## src/rtl/cpu_ctrl_sequencer.sv

```systemverilog
// +----------------------------------------------------------------------------+
// | cpu_ctrl_sequencer: multi-cycle FETCH/DECODE/EXEC/MEM/WB control FSM.       |
// | Optional macro CTRL_MEM_TIMEOUT_EN adds a MEM_WAIT timeout abort.           |
// | Revision: 1.0                                                               |
// +----------------------------------------------------------------------------+
`default_nettype none

module cpu_ctrl_sequencer #(
  parameter int ALU_SEL_W = 4
`ifdef CTRL_MEM_TIMEOUT_EN
  , parameter int MEM_TIMEOUT = 15
`endif
) (
  input  logic                 clk,
  input  logic                 rst_n,
  input  logic                 instr_valid,
  input  logic [7:0]           instr_in,
  output logic                 instr_ready,
  output logic                 dec_en,
  output logic [7:0]           dec_opcode,
  input  logic [22:0]          dec_lines,
  input  logic [3:0]           dec_operand,
  input  logic                 zero_flag,
  input  logic                 mem_ack,
  output logic                 mem_rd,
  output logic                 mem_wr,
  output logic                 alu_go,
  output logic [ALU_SEL_W-1:0] alu_sel,
  output logic                 reg_we,
  output logic                 pc_inc,
  output logic                 pc_load,
  output logic [3:0]           operand_out,
  output logic                 halted,
  output logic                 illegal,
  output logic                 timeout
);

  localparam logic [2:0] c_FETCH    = 3'd0;
  localparam logic [2:0] c_DECODE   = 3'd1;
  localparam logic [2:0] c_EXEC     = 3'd2;
  localparam logic [2:0] c_MEM_WAIT = 3'd3;
  localparam logic [2:0] c_WB       = 3'd4;
  localparam logic [2:0] c_HALT     = 3'd5;
  localparam logic [2:0] c_ILLEGAL  = 3'd6;

  localparam logic [4:0] c_L_NOP  = 5'd0;
  localparam logic [4:0] c_L_LD   = 5'd1;
  localparam logic [4:0] c_L_ST   = 5'd2;
  localparam logic [4:0] c_L_LDI  = 5'd3;
  localparam logic [4:0] c_L_MOV  = 5'd4;
  localparam logic [4:0] c_L_ALU0 = 5'd5;
  localparam logic [4:0] c_L_ALU9 = 5'd14;
  localparam logic [4:0] c_L_JMP  = 5'd15;
  localparam logic [4:0] c_L_JZ   = 5'd16;
  localparam logic [4:0] c_L_RSV0 = 5'd17;
  localparam logic [4:0] c_L_RSV1 = 5'd18;
  localparam logic [4:0] c_L_CMP0 = 5'd19;
  localparam logic [4:0] c_L_CMP2 = 5'd21;
  localparam logic [4:0] c_L_HALT = 5'd22;

  logic [2:0]           state_q, state_d;
  logic [4:0]           line_q, line_d;
  logic [7:0]           opcode_q, opcode_d;
  logic [3:0]           operand_q, operand_d;
  logic [ALU_SEL_W-1:0] alu_sel_q, alu_sel_d;
  logic                 illegal_q, illegal_d;
  logic                 alu_go_q, alu_go_d;
  logic                 pc_inc_q, pc_inc_d;
  logic                 pc_load_q, pc_load_d;
  logic                 reg_we_q, reg_we_d;
  logic                 mem_rd_q, mem_rd_d;
  logic                 mem_wr_q, mem_wr_d;
  logic [4:0]           hot_cnt;
  logic [4:0]           hot_idx;
  logic                 dec_ok;

`ifdef CTRL_MEM_TIMEOUT_EN
  localparam int c_CNT_W = $clog2(MEM_TIMEOUT + 1);
  logic [c_CNT_W-1:0] cnt_q, cnt_d;
  logic               timeout_q, timeout_d;
`endif

  function automatic logic is_alu(input logic [4:0] l);
    return (l >= c_L_ALU0) && (l <= c_L_ALU9);
  endfunction

  function automatic logic is_cmp(input logic [4:0] l);
    return (l >= c_L_CMP0) && (l <= c_L_CMP2);
  endfunction

  // Exactly one non-reserved decoder line must be hot.
  always_comb begin
    hot_cnt = '0;
    hot_idx = '0;
    for (int i = 0; i < 23; i++) begin
      if (dec_lines[i]) begin
        hot_cnt = hot_cnt + 5'd1;
        hot_idx = 5'(i);
      end
    end
    dec_ok = (hot_cnt == 5'd1) && (hot_idx != c_L_RSV0) && (hot_idx != c_L_RSV1);
  end

  always_ff @(posedge clk or negedge rst_n) begin
    if (!rst_n) begin
      state_q   <= c_FETCH;
      line_q    <= '0;
      opcode_q  <= '0;
      operand_q <= '0;
      alu_sel_q <= '0;
      illegal_q <= 1'b0;
      alu_go_q  <= 1'b0;
      pc_inc_q  <= 1'b0;
      pc_load_q <= 1'b0;
      reg_we_q  <= 1'b0;
      mem_rd_q  <= 1'b0;
      mem_wr_q  <= 1'b0;
`ifdef CTRL_MEM_TIMEOUT_EN
      cnt_q     <= '0;
      timeout_q <= 1'b0;
`endif
    end else begin
      state_q   <= state_d;
      line_q    <= line_d;
      opcode_q  <= opcode_d;
      operand_q <= operand_d;
      alu_sel_q <= alu_sel_d;
      illegal_q <= illegal_d;
      alu_go_q  <= alu_go_d;
      pc_inc_q  <= pc_inc_d;
      pc_load_q <= pc_load_d;
      reg_we_q  <= reg_we_d;
      mem_rd_q  <= mem_rd_d;
      mem_wr_q  <= mem_wr_d;
`ifdef CTRL_MEM_TIMEOUT_EN
      cnt_q     <= cnt_d;
      timeout_q <= timeout_d;
`endif
    end
  end

  always_comb begin
    state_d   = state_q;
    line_d    = line_q;
    opcode_d  = opcode_q;
    operand_d = operand_q;
    illegal_d = illegal_q;
`ifdef CTRL_MEM_TIMEOUT_EN
    cnt_d     = cnt_q;
    timeout_d = timeout_q;
`endif
    case (state_q)
      c_FETCH: begin
        if (instr_valid) begin
          opcode_d = instr_in;
          state_d  = c_DECODE;
        end
      end
      c_DECODE: begin
        operand_d = dec_operand;
        if (dec_ok) begin
          line_d  = hot_idx;
          state_d = c_EXEC;
        end else begin
          illegal_d = 1'b1;
          state_d   = c_ILLEGAL;
        end
      end
      c_EXEC: begin
`ifdef CTRL_MEM_TIMEOUT_EN
        cnt_d = '0;
`endif
        if ((line_q == c_L_LD) || (line_q == c_L_ST))
          state_d = c_MEM_WAIT;
        else if (is_alu(line_q) || (line_q == c_L_LDI) || (line_q == c_L_MOV))
          state_d = c_WB;
        else if (line_q == c_L_HALT)
          state_d = c_HALT;
        else
          state_d = c_FETCH;
      end
      c_MEM_WAIT: begin
        if (mem_ack) begin
          state_d = (line_q == c_L_LD) ? c_WB : c_FETCH;
        end
`ifdef CTRL_MEM_TIMEOUT_EN
        else if (cnt_q == c_CNT_W'(MEM_TIMEOUT - 1)) begin
          timeout_d = 1'b1;
          state_d   = c_FETCH;
        end else begin
          cnt_d = cnt_q + 1'b1;
        end
`endif
      end
      c_WB:      state_d = c_FETCH;
      c_ILLEGAL: state_d = c_FETCH;
      c_HALT:    state_d = c_HALT;
      default:   state_d = c_FETCH;
    endcase
  end

  // Pulses are registered from the upcoming state so they are visible in the
  // state that performs them; JZ therefore samples zero_flag during DECODE.
  always_comb begin
    alu_go_d  = (state_d == c_EXEC) && (is_alu(line_d) || is_cmp(line_d));
    pc_load_d = (state_d == c_EXEC) &&
                ((line_d == c_L_JMP) || ((line_d == c_L_JZ) && zero_flag));
    pc_inc_d  = ((state_d == c_EXEC) &&
                 ((line_d == c_L_NOP) || is_cmp(line_d) || ((line_d == c_L_JZ) && !zero_flag))) ||
                (state_d == c_WB) || (state_d == c_ILLEGAL) ||
                ((state_q == c_MEM_WAIT) && (state_d == c_FETCH));
    reg_we_d  = (state_d == c_WB);
    mem_rd_d  = (state_d == c_MEM_WAIT) && (line_d == c_L_LD);
    mem_wr_d  = (state_d == c_MEM_WAIT) && (line_d == c_L_ST);
    alu_sel_d = alu_sel_q;
    if (state_d == c_EXEC) begin
      if (is_alu(line_d))
        alu_sel_d = ALU_SEL_W'(line_d - 5'd5);
      else if (is_cmp(line_d))
        alu_sel_d = ALU_SEL_W'(line_d - 5'd9);
    end
  end

  assign instr_ready = (state_q == c_FETCH);
  assign dec_en      = (state_q == c_DECODE);
  assign halted      = (state_q == c_HALT);
  assign dec_opcode  = opcode_q;
  assign operand_out = operand_q;
  assign alu_sel     = alu_sel_q;
  assign illegal     = illegal_q;
  assign alu_go      = alu_go_q;
  assign pc_inc      = pc_inc_q;
  assign pc_load     = pc_load_q;
  assign reg_we      = reg_we_q;
  assign mem_rd      = mem_rd_q;
  assign mem_wr      = mem_wr_q;
`ifdef CTRL_MEM_TIMEOUT_EN
  assign timeout     = timeout_q;
`else
  assign timeout     = 1'b0;
`endif

endmodule

`default_nettype wire
```

## config.mk

```make
export PLATFORM = ihp-sg13g2
export DESIGN_NAME = cpu_ctrl_sequencer
export DESIGN_NICKNAME = d
export VERILOG_FILES = /design/src/rtl/cpu_ctrl_sequencer.sv
export SDC_FILE = /design/constraint.sdc
export NUM_CORES = 1
export LEC_CHECK = 0
export BUFFER_PORTS_ARGS = -buffer_cell sg13g2_buf_2
export CAP_MARGIN = 20
export CORE_ASPECT_RATIO = 0.8
export CORE_MARGIN = 22
export CORE_UTILIZATION = 57
export DETAILED_ROUTE_END_ITERATION = 10
export HOLD_SLACK_MARGIN = 0.12
export PLACE_DENSITY = 0.81
export SYNTH_ARGS = -nofsm -noshare
export SYNTH_HDL_FRONTEND = slang
export SYNTH_SLANG_ARGS = --single-unit
```

## constraint.sdc

```tcl
create_clock -name clk -period 3.8 [get_ports clk]
set_input_delay 0.57 -clock clk [delete_from_list [all_inputs] [get_ports clk]]
set_output_delay 0.57 -clock clk [all_outputs]
set_load 0.005 [all_outputs]
```

==> out/metrics.cfg, run 1 <==
[global_route]
overflow=0
grt_pass1_wl_mm=17.2
first_global_vias=2926
antenna_found_initial=0
grt_start_max_net_pins=9
grt.total_usage_pct=7.65

[worst_setup_path]
cp-end-kind=flop
path_buf_inv=2
critical_path.top_delay_family=simple AND/OR/NAND/NOR gates
crit_chain=buf_2, xnor2_1, xnor2_1, xnor2_1, nor3_1, nor4_2, xor2_1, and2_1, a21o_1, a221oi_1, a221oi_1, nand4_1, buf_1, mux2_1, nor4_1
worstSetupPathType=input port to flop
critPathRequiredTime_ps=3870
crit_top_cell=xnor2_1
slowest_delay_ps=400
worstPathArrival_ps=3470
worst_setup_path_start_kind=input port
startpoint=dec_lines[4]
crit_fanout=8
critPathSlowestCell=nand4_1
rr_startpoint=state_q[0]

[clock_network]
cts_max_level=3
post_cts.repair.setup_buffers=0
worstSkewPairLatency_ps=220
clockBufferDepth=2
clk_pin_slew_ps=40
ctsHoldBuffers=0
postCtsResizedCells=0
root_buffer=buf_4
cts.sinks=31
cts_tree=done
cts_made_buffers=9

[cells_and_area]
n_antenna_cell=0
final_cell_area_um2=5770
drive_gt1_share_pct=18.1
final_util_pct=65.1
final_nets=489
finalNonFillerCells=448
areaGrowthSynthToFinish_pct=11.0
multi_input_area_um2=3300
fillers=474
regArea_um2=1520

[sta]
rsz0062_at_grt=false
finClkSkew_ps=3.58
worst_pin_slew_ps=410
finalHoldViolations=0
fin_crit_sh_pct=89.5
period_minus_slack_ps=3400
drv_fanout=0
fin_tns_setup_ps=0
max_slew_margin_pct=83.6
slew_viol_final=0
setup_viol=0
fmax_mhz=294
whs_ps=282

[floorplan]
start_util_pct=58.7
die_y_um=129
n_tap_cell=0
die-area_um2=19500
dieWidth_um=151
core-area_um2=8860
ios=67
num_rows=22

[min_path]
hold_class=flop to flop
min-delay-start=illegal

[flow_run]
cap_violations=0

[detailed_routing]
drtIter0Drc=120
drtPass1Iterations=4
num_vias=2822
drt-total-wl_mm=10.4
drc_errors=0
wl_per_cell_um=23.3
ant_nets=0
avgViaCountPerCell=6.30

[logic_synthesis]
synthFlopType=dfrbpq_1
synth_warnings=1
synth.distinct_cells=35
syn-num-nets=422
synth_top_area_share_pct=29.2
synth.ff_latch_count=31
synth_area_leader_cell=dfrbpq_1
synth_area_um2=5200
yosysSeqAreaShare_pct=29.2
avgSynthCellArea_um2=13.6
synthTopCellsByArea=dfrbpq_1, mux2_1, xnor2_1, o21ai_1, a21oi_1
synthCells=382

[power_and_ir_drop]
leakage_nw=220
power.density_nw_per_um2=230
ir_drop_mv=2.31

[placed_design]
dp_hpwl_mm=8.59
io_buffers=65
gp_congestion=0.515
placed_cell_area_um2=5640
dp.cells=438

[outcome]
status=complete, no violations

## stage by stage
step	worst slack [ps]	total power [mW]
global placement	407	1.16
floorplan	867	1.01
global route	142	1.41
CTS	420	1.34
finish	398	1.33
detailed placement	198	1.17
## report_power, final
group | total (mW) | switching, mW | internal (mW)
Clock | 0.157 | 0.0703 | 0.0870
Combinational | 0.546 | 0.282 | 0.264
Sequential | 0.625 | 0.0387 | 0.586
## cells in the final DEF (no fill, tap or decap), drive strengths merged, types with 15 or more instances in the layout
cell and instances:
buf 86, nand3 15, dfrbpq 31, a21oi 26, inv 26, o21ai 27, nand2 28, mux2 30
nor3 24, nor2 34, xnor2 23
## logic make-up (layout without fill, tap and decap cells)
kind of cell | after synthesis | in the layout | share of synthesized area, %
xor gates and xnor gates | 30 | 30 | 8.37
DFF | 31 | 31 | 29.2
and+or+nand+nor | 169 | 169 | 29.7
buffers and inverters | 46 | 112 | 7.26
AOI/OAI and AO/OA | 75 | 75 | 14.8
muxes | 30 | 30 | 10.5
other | 1 | 1 | 0.140
## worst paths after layout
| kind | slack (ps) | endpoint | cells past startpoint |
|---|---|---|---|
| worst max-delay path | 400 | mem_rd | 15 |
| max in group asynchronous | 2730 | state_q[1] | 3 |
| min in group asynchronous | 570 | dec_opcode[1] | 1 |
| worst min-delay path | 280 | illegal | 1 |
| worst max register to register | 2220 | mem_rd | 6 |
| worst min register to register | 280 | illegal | 1 |
## layer usage
layer,track usage (%),routed length [µm],part of all wire (%),vias to the layer above
Metal4,0.0739,222,2.1,0
Metal3,12.9,4940,47,58
Metal1,-,-,-,1496
Metal5,0,0,0,-
Metal2,18.2,5260,50,1268
## worst register-to-register path: cells and delay by family (launching register included)
family | cells | stage delay, ps
multiplexers | 1 | 140
buffers and inverters | 2 | 240
flip-flops | 1 | 190
AND/OR/NAND/NOR | 3 | 850
## flip-flops by register name (all words and copies together) (netlist names)
| signal | cells |
|---|---|
| reg_we | 1 |
| line_q | 5 |
| illegal | 1 |
| mem_rd | 1 |
| alu_go | 1 |
| mem_wr | 1 |
| pc_load | 1 |
| operand_out | 4 |
| alu_sel | 4 |
| pc_inc | 1 |
| state_q | 3 |
| dec_opcode | 8 |
## synth_stat cells, types with 2 or more instances
cell / count
dfrbpq_1: 31
nor2_1: 31
mux2_1: 29
o21ai_1: 27
a21oi_1: 26
nand2_1: 26
inv_1: 25
nor3_1: 24
xnor2_1: 23
nand3_1: 15
buf_1: 14
and2_1: 12
nand4_1: 12
a221oi_1: 10
nand2b_1: 10
a21o_1: 8
or2_1: 8
nor4_1: 7
xor2_1: 7
a22oi_1: 4
nand3b_1: 4
nor2b_1: 4
and3_1: 3
nor2_2: 3
or3_1: 3
and4_1: 2
buf_2: 2
buf_4: 2
buf_8: 2
nand2_2: 2
or4_1: 2
## area by class of cell
class,instances,share of cell area (%)
multi-input cells,304,57.1
flip-flops and latches,31,26.3
clock inverters,1,0.0943
repair buffers,77,11.7
clock buffers,9,2.26
tie cells,1,0.126
inverters,25,2.36
(Power assumes the default switching activity.)
==> run 2, diff against run 1 <==
--- a/config.mk
+++ b/config.mk
@@ -5,7 +5,7 @@
 export SDC_FILE = /design/constraint.sdc
 export NUM_CORES = 1
 export LEC_CHECK = 0
-export BUFFER_PORTS_ARGS = -buffer_cell sg13g2_buf_2
+export BUFFER_PORTS_ARGS = -buffer_cell sg13g2_buf_4
 export CAP_MARGIN = 20
 export CORE_ASPECT_RATIO = 0.8
 export CORE_MARGIN = 22
@@ -13,6 +13,7 @@
 export DETAILED_ROUTE_END_ITERATION = 10
 export HOLD_SLACK_MARGIN = 0.12
 export PLACE_DENSITY = 0.81
+export SKIP_CTS_REPAIR_TIMING = 1
 export SYNTH_ARGS = -nofsm -noshare
 export SYNTH_HDL_FRONTEND = slang
 export SYNTH_SLANG_ARGS = --single-unit
==> run 2 against run 1 <==
Fmax rose by 1.8%. Critical path depth unchanged. Combinational power increased by 9.5%. Cell area rose by 6.1%. Critical path type unchanged. Highest routed layer unchanged.
==> out/metrics.cfg, run 2 (synthesized netlist as in run 1, its figures left out) <==
[placed_design]
gp_congestion=0.507  ; -1.6%
placed_cell_area_um2=5990  ; +6.3%
dp_hpwl_mm=8.81  ; +2.6%
io_buffers=65  ; unchanged
dp.cells=438  ; unchanged

[detailed_routing]
avgViaCountPerCell=6.37  ; +1.1%
metal4_wirelength_um=262  ; +18%
wl_metal3_mm=5.04  ; +1.9%
num_vias=2852  ; +1.1%
drtIter0Drc=114  ; -5.0%
drc_errors=0  ; unchanged
wl_metal2_mm=5.40  ; +2.6%
ant_nets=0  ; unchanged
drt-total-wl_mm=10.7  ; +2.6%
wl_per_cell_um=23.9  ; +2.6%
drtPass1Iterations=4  ; unchanged

[sta]
finalHoldViolations=0  ; unchanged
period_minus_slack_ps=3340  ; -60.0 ps
fin_tns_setup_ps=0  ; unchanged
slew_viol_final=0  ; unchanged
max_slew_margin_pct=82.9  ; -0.70 points
drv_fanout=0  ; unchanged
worst_pin_slew_ps=428  ; +17.7 ps
fmax_mhz=299  ; +1.8%
finClkSkew_ps=5.09  ; +1.51 ps
setup_viol=0  ; unchanged
fin_crit_sh_pct=87.9  ; -1.6 points
rsz0062_at_grt=false

[worst_setup_path]
crit_fanout=8  ; unchanged
critical_path.top_delay_family=XOR/XNOR gates
critPathSlowestCell=xor2_1
cp.depth=15  ; unchanged
cp-end-kind=flop
slowest_delay_ps=400  ; about the same
startpoint=dec_lines[4]
crit_top_cell=xnor2_1
worstPathArrival_ps=3410  ; -60 ps
regToRegEndpoint=mem_wr
critPathRequiredTime_ps=3860  ; about the same
endpoint=mem_wr
rr_startpoint=state_q[0]
worst-r2r-setup-slack_ps=2130  ; -90 ps
crit_chain=buf_4, xnor2_1, xnor2_1, xor2_1, nor2_2, nor4_2, xor2_1, a221oi_1, xnor2_1, or4_1, nand3_1, nand4_1, mux2_2, inv_1, nor4_1
worst_setup_path_start_kind=input port
worstSetupPathType=input port to flop
r2r_cells=6  ; unchanged
path_buf_inv=2  ; unchanged

[floorplan]
core-area_um2=8860  ; unchanged
die_y_um=129  ; unchanged
num_rows=22  ; unchanged
start_util_pct=58.7  ; unchanged
n_tap_cell=0  ; unchanged
dieWidth_um=151  ; unchanged
ios=67  ; unchanged
die-area_um2=19500  ; unchanged

[global_route]
grt_start_max_net_pins=9  ; unchanged
antenna_found_initial=0  ; unchanged
overflow=0  ; unchanged
first_global_vias=2835  ; -3.1%
grt_pass1_wl_mm=17.2  ; about the same
grt.total_usage_pct=7.72  ; +0.074 points

[cells_and_area]
areaGrowthSynthToFinish_pct=17.8
largest_reg_flops=8  ; unchanged
n_antenna_cell=0  ; unchanged
final_cell_area_um2=6130  ; +6.1%
drive_gt1_share_pct=18.1  ; unchanged
finalNonFillerCells=448  ; unchanged
final_common_cell=buf_4
fillers=467  ; -1.5%
final_cell_mix=buf_4, nor2_1, dfrbpq_1
final_nets=489  ; unchanged

[clock_network]
worstSkewPairLatency_ps=220  ; about the same
cts_tree=done
cts.sinks=31  ; unchanged
clockBufferDepth=2  ; unchanged
clk_pin_slew_ps=40  ; about the same
root_buffer=buf_4
cts_max_level=3  ; unchanged
cts_made_buffers=9  ; unchanged

[power_and_ir_drop]
leakage_nw=207  ; -6.2%
pwr-share-comb_pct=43.1  ; +2.0 points
swShare_pct=29.0  ; -0.41 points
seq_power_share_pct=45.3  ; -1.7 points
ir_drop_mv=2.82  ; +22%
clockPowerShare_pct=11.6  ; -0.3 points
p_sw_mw=0.403  ; +2.9%
power.density_nw_per_um2=226  ; -1.6%
p_int_mw=0.984  ; +5.0%

[flow_run]
cap_violations=0  ; unchanged

[min_path]
hold_class=flop to flop

[outcome]
status=complete, no violations

-- run 2: area by class of cell --
cell class                 count  area (µm²)  share of cell area [%]
clock buffer                   9         131                    2.13
clock inverter                 1        5.44                  0.0889
inverter                      25         136                    2.22
multi-input combinational    304        3300                    53.8
sequential                    31        1520                    24.8
tie                            1        7.26                   0.118
timing repair buffer          77        1030                    16.8
-- run 2: how the worst min path moves through the flow --
stage | start | slack [ps] | end | cells past startpoint
floorplan | illegal | 270 | illegal | 1
global placement | illegal | 280 | illegal | 1
detailed placement | illegal | 280 | illegal | 1
CTS | illegal | 290 | illegal | 1
global route | illegal | 300 | illegal | 1
finish | illegal | 290 | illegal | 1
-- run 2: power groups by stage --
stage                     Clock, mW  Sequential, mW  Combinational (mW)
after global routing          0.178           0.635               0.655
after floorplan                   0           0.624               0.382
final                         0.160           0.628               0.598
after CTS                     0.164           0.628               0.601
after global placement            0           0.627               0.581
after detailed placement          0           0.632               0.595
-- run 2: layer usage --
| layer | up-vias | track usage, % | part of all wire, % |
|---|---|---|---|
| Metal2 | 1297 | 19.1 | 50 |
| Metal4 | 0 | 0.148 | 2.4 |
| Metal5 | - | 0 | 0 |
| Metal3 | 55 | 12.5 | 47 |
| Metal1 | 1500 | - | - |
-- run 2: metrics by stage --
stage | setup WS, ps | power (mW) | util [%] | hold WS [ps]
after detailed placement | 274 | 1.23 | 67.6 | 278
after global routing | 240 | 1.47 | 69.1 | 295
after global placement | 428 | 1.21 | 67.6 | 279
final | 458 | 1.39 | 69.1 | 286
after CTS | 486 | 1.39 | 69.1 | 290
after floorplan | 867 | 1.01 | - | 271
==> run 3, diff against run 2 <==
--- a/config.mk
+++ b/config.mk
@@ -5,14 +5,14 @@
 export SDC_FILE = /design/constraint.sdc
 export NUM_CORES = 1
 export LEC_CHECK = 0
+export ABC_AREA = 1
 export BUFFER_PORTS_ARGS = -buffer_cell sg13g2_buf_4
-export CAP_MARGIN = 20
 export CORE_ASPECT_RATIO = 0.8
 export CORE_MARGIN = 22
-export CORE_UTILIZATION = 57
+export CORE_UTILIZATION = 45
 export DETAILED_ROUTE_END_ITERATION = 10
 export HOLD_SLACK_MARGIN = 0.12
-export PLACE_DENSITY = 0.81
+export PLACE_DENSITY = 0.67
 export SKIP_CTS_REPAIR_TIMING = 1
 export SYNTH_ARGS = -nofsm -noshare
 export SYNTH_HDL_FRONTEND = slang
==> run 3 against run 2 <==
Setup slack worse by 750 ps. Synthesized cell count is 0.79% lower. Fmax decreased by 18%. Critical path type unchanged. Global-route usage shrank 1.1 points. Clock skew decreased by 2.0 ps. Sequential cell count is the same. Critical path depth grew 30. First-iteration DRC count grew 3.5%. Die area is 7.4% higher. Area after synthesis shrank 12%. Highest routed layer unchanged. The run now ends with setup timing unresolved. Utilization is 2.2 points lower. Cell count rose by 25%.
==> out/metrics.cfg, run 3 <==
[clock_network]
worstSkewPairLatency_ps=220  ; about the same
root_buffer=buf_4
cts.sinks=31  ; unchanged
cts_tree=done
clk_pin_slew_ps=40  ; about the same
cts_max_level=3  ; unchanged
clockBufferDepth=2  ; unchanged
cts_made_buffers=9  ; unchanged

[logic_synthesis]
synthFlopType=dfrbpq_1
yosysMostFrequentCell=nand2_1
synth_top_area_share_pct=33.4  ; +4.2 points
synth.ff_latch_count=31  ; unchanged
synth_area_leader_cell=dfrbpq_1
synth.distinct_cells=29  ; -17%
avgSynthCellArea_um2=12.0  ; -12%
synth_warnings=1  ; unchanged
syn-num-nets=419  ; -0.71%
synthCells=379  ; -0.79%
yosys-top-cells-count=nand2_1, inv_1, nand3_1
yosysSeqAreaShare_pct=33.4  ; +4.2 points
synth_area_um2=4550  ; -12%
synthTopCellsByArea=dfrbpq_1, nand2_1, nand3_1, inv_1, mux2_1

[sta]
whs_ps=284  ; -1.91 ps
drv_fanout=0  ; unchanged
fin_crit_sh_pct=108  ; +20 points
rsz0062_at_grt=true
setup_viol=9  ; +9
fmax_mhz=245  ; -18%
period_minus_slack_ps=4090  ; +745 ps
finClkSkew_ps=3.06  ; -2.03 ps
max_slew_margin_pct=88.3  ; +5.4 points
finalHoldViolations=0  ; unchanged
fin_ws_ps=-287  ; -745 ps
fin_tns_setup_ps=-1930  ; -1930 ps
worst_pin_slew_ps=293  ; -135 ps
slew_viol_final=0  ; unchanged

[detailed_routing]
wl_per_cell_um=18.6  ; -22%
num_vias=2951  ; +3.5%
drt-total-wl_mm=10.4  ; -2.8%
drc_errors=0  ; unchanged
drtIter0Drc=118  ; +3.5%
drtPass1Iterations=4  ; unchanged
avgViaCountPerCell=5.28  ; -17%
ant_nets=0  ; unchanged

[global_route]
overflow=0  ; unchanged
first_global_vias=2934  ; +3.5%
grt.total_usage_pct=6.62  ; -1.1 points
antenna_found_initial=0  ; unchanged
grt_start_max_net_pins=9  ; unchanged
grt_pass1_wl_mm=16.2  ; -5.7%

[power_and_ir_drop]
p_int_mw=0.700  ; -29%
swShare_pct=27.5  ; -1.6 points
total_power_mw=0.965  ; -30%
pwr-share-comb_pct=38.8  ; -4.3 points
ir_drop_mv=2.15  ; -24%
power.density_nw_per_um2=148  ; -35%
clockPowerShare_pct=16.5  ; +4.9 points
leakage_nw=243  ; +18%
seq_power_share_pct=44.7  ; -0.6 points
p_sw_mw=0.265  ; -34%

[placed_design]
io_buffers=65  ; unchanged
dp_hpwl_mm=8.46  ; -3.9%
dp.cells=524  ; +20%
dp_slack_ps=-502  ; -776 ps
gp_congestion=0.518  ; +2.1%
placed_cell_area_um2=6110  ; +2.0%

[worst_setup_path]
startpoint=dec_lines[1]
critPathSlowestCell=nand3_1
slowest_delay_ps=160  ; -240 ps
critPathRequiredTime_ps=3890  ; +30 ps
worstSetupPathType=input port to flop
cp-end-kind=flop
regToRegEndpoint=alu_sel[1]
endpoint=alu_sel[1]
crit_fanout=5  ; -3
r2r_cells=16  ; +10
rr_startpoint=state_q[0]
worstPathArrival_ps=4180  ; +770 ps
worst-r2r-setup-slack_ps=2070  ; -60 ps
worst_setup_path_start_kind=input port

[outcome]
failed_checks=setup timing
status=complete, but fails checks

[cells_and_area]
final_common_cell=buf_1
n_antenna_cell=0  ; unchanged
largest_reg_flops=8  ; unchanged
final_cell_area_um2=6540  ; +6.7%
multi_input_area_um2=2790  ; -15%
areaGrowthSynthToFinish_pct=43.6
drive_gt1_share_pct=24.7  ; +6.6 points
final_nets=600  ; +23%
final_util_pct=66.9  ; -2.2 points
final_cell_mix=buf_1, buf_4, nand2_1
finalNonFillerCells=559  ; +25%
fillers=518  ; +11%
regArea_um2=1520  ; unchanged

[floorplan]
die-area_um2=21000  ; +7.4%
die_y_um=134  ; +3.5%
start_util_pct=46.6  ; -12 points
num_rows=23  ; +4.5%
dieWidth_um=156  ; +3.8%
ios=67  ; unchanged
n_tap_cell=0  ; unchanged
core-area_um2=9770  ; +10%

[flow_run]
cap_violations=0  ; unchanged

[min_path]
hold_class=flop to flop

[run 3: cell types whose count changed after synthesis, moves of 11 or more]
cell | before | now
buf_1 | 14 | 3
nand2_1 | 26 | 83
inv_1 | 25 | 52
xnor2_1 | 23 | 9
nor3_1 | 24 | 13
mux2_1 | 29 | 12
nand3_1 | 15 | 46
o21ai_1 | 27 | 14
[run 3: cell families (layout without fill, tap and decap cells)]
| kind of cell | Yosys count | in the layout | share of synthesized area, % |
|---|---|---|---|
| AND/OR/NAND/NOR | 219 | 219 | 40.8 |
| buffers and inverters | 60 | 240 | 7.49 |
| AO/OA/AOI/OAI | 42 | 42 | 8.93 |
| flip-flops | 31 | 31 | 33.4 |
| XOR/XNOR | 14 | 14 | 4.46 |
| multiplexers | 12 | 12 | 4.78 |
| other | 1 | 1 | 0.159 |
[run 3: final cells by class]
class                      instances  share of cell area [%]
tie                                1                   0.111
sequential                        31                    23.2
clock buffer                       9                    2.00
multi-input combinational        287                    42.7
timing repair buffer             173                    26.9
clock inverter                     1                  0.0833
inverter                          57                    5.00
[run 3: power by group through the flow]
| stage | clock (mW) | sequential, mW | combinational [mW] |
|---|---|---|---|
| after floorplan | 0 | 0.436 | 0.206 |
| after global placement | 0 | 0.436 | 0.330 |
| after detailed placement | 0 | 0.436 | 0.335 |
| after CTS | 0.162 | 0.431 | 0.337 |
| after global routing | 0.174 | 0.431 | 0.420 |
| final | 0.159 | 0.431 | 0.374 |
[run 3: layer usage]
layer | vias to the layer above | track usage (%) | routed length (µm)
Metal3 | 47 | 11.6 | 4780
Metal2 | 1290 | 15.3 | 5420
Metal5 | - | 0 | 0
Metal4 | 0 | 0 | 202
Metal1 | 1614 | - | -
[run 3: critical path, delay by kind of cell]
family,cells,cell delay [ps]
AOI/OAI and AO/OA,3,250
and+or+nand+nor,35,2760
buffers and inverters,7,550
[run 3: how the worst min path moves through the flow]
stage	from	to	cells past startpoint
detailed placement	illegal	illegal	1
finish	illegal	illegal	1
global route	illegal	illegal	1
floorplan	illegal	illegal	1
CTS	illegal	illegal	1
global placement	illegal	illegal	1
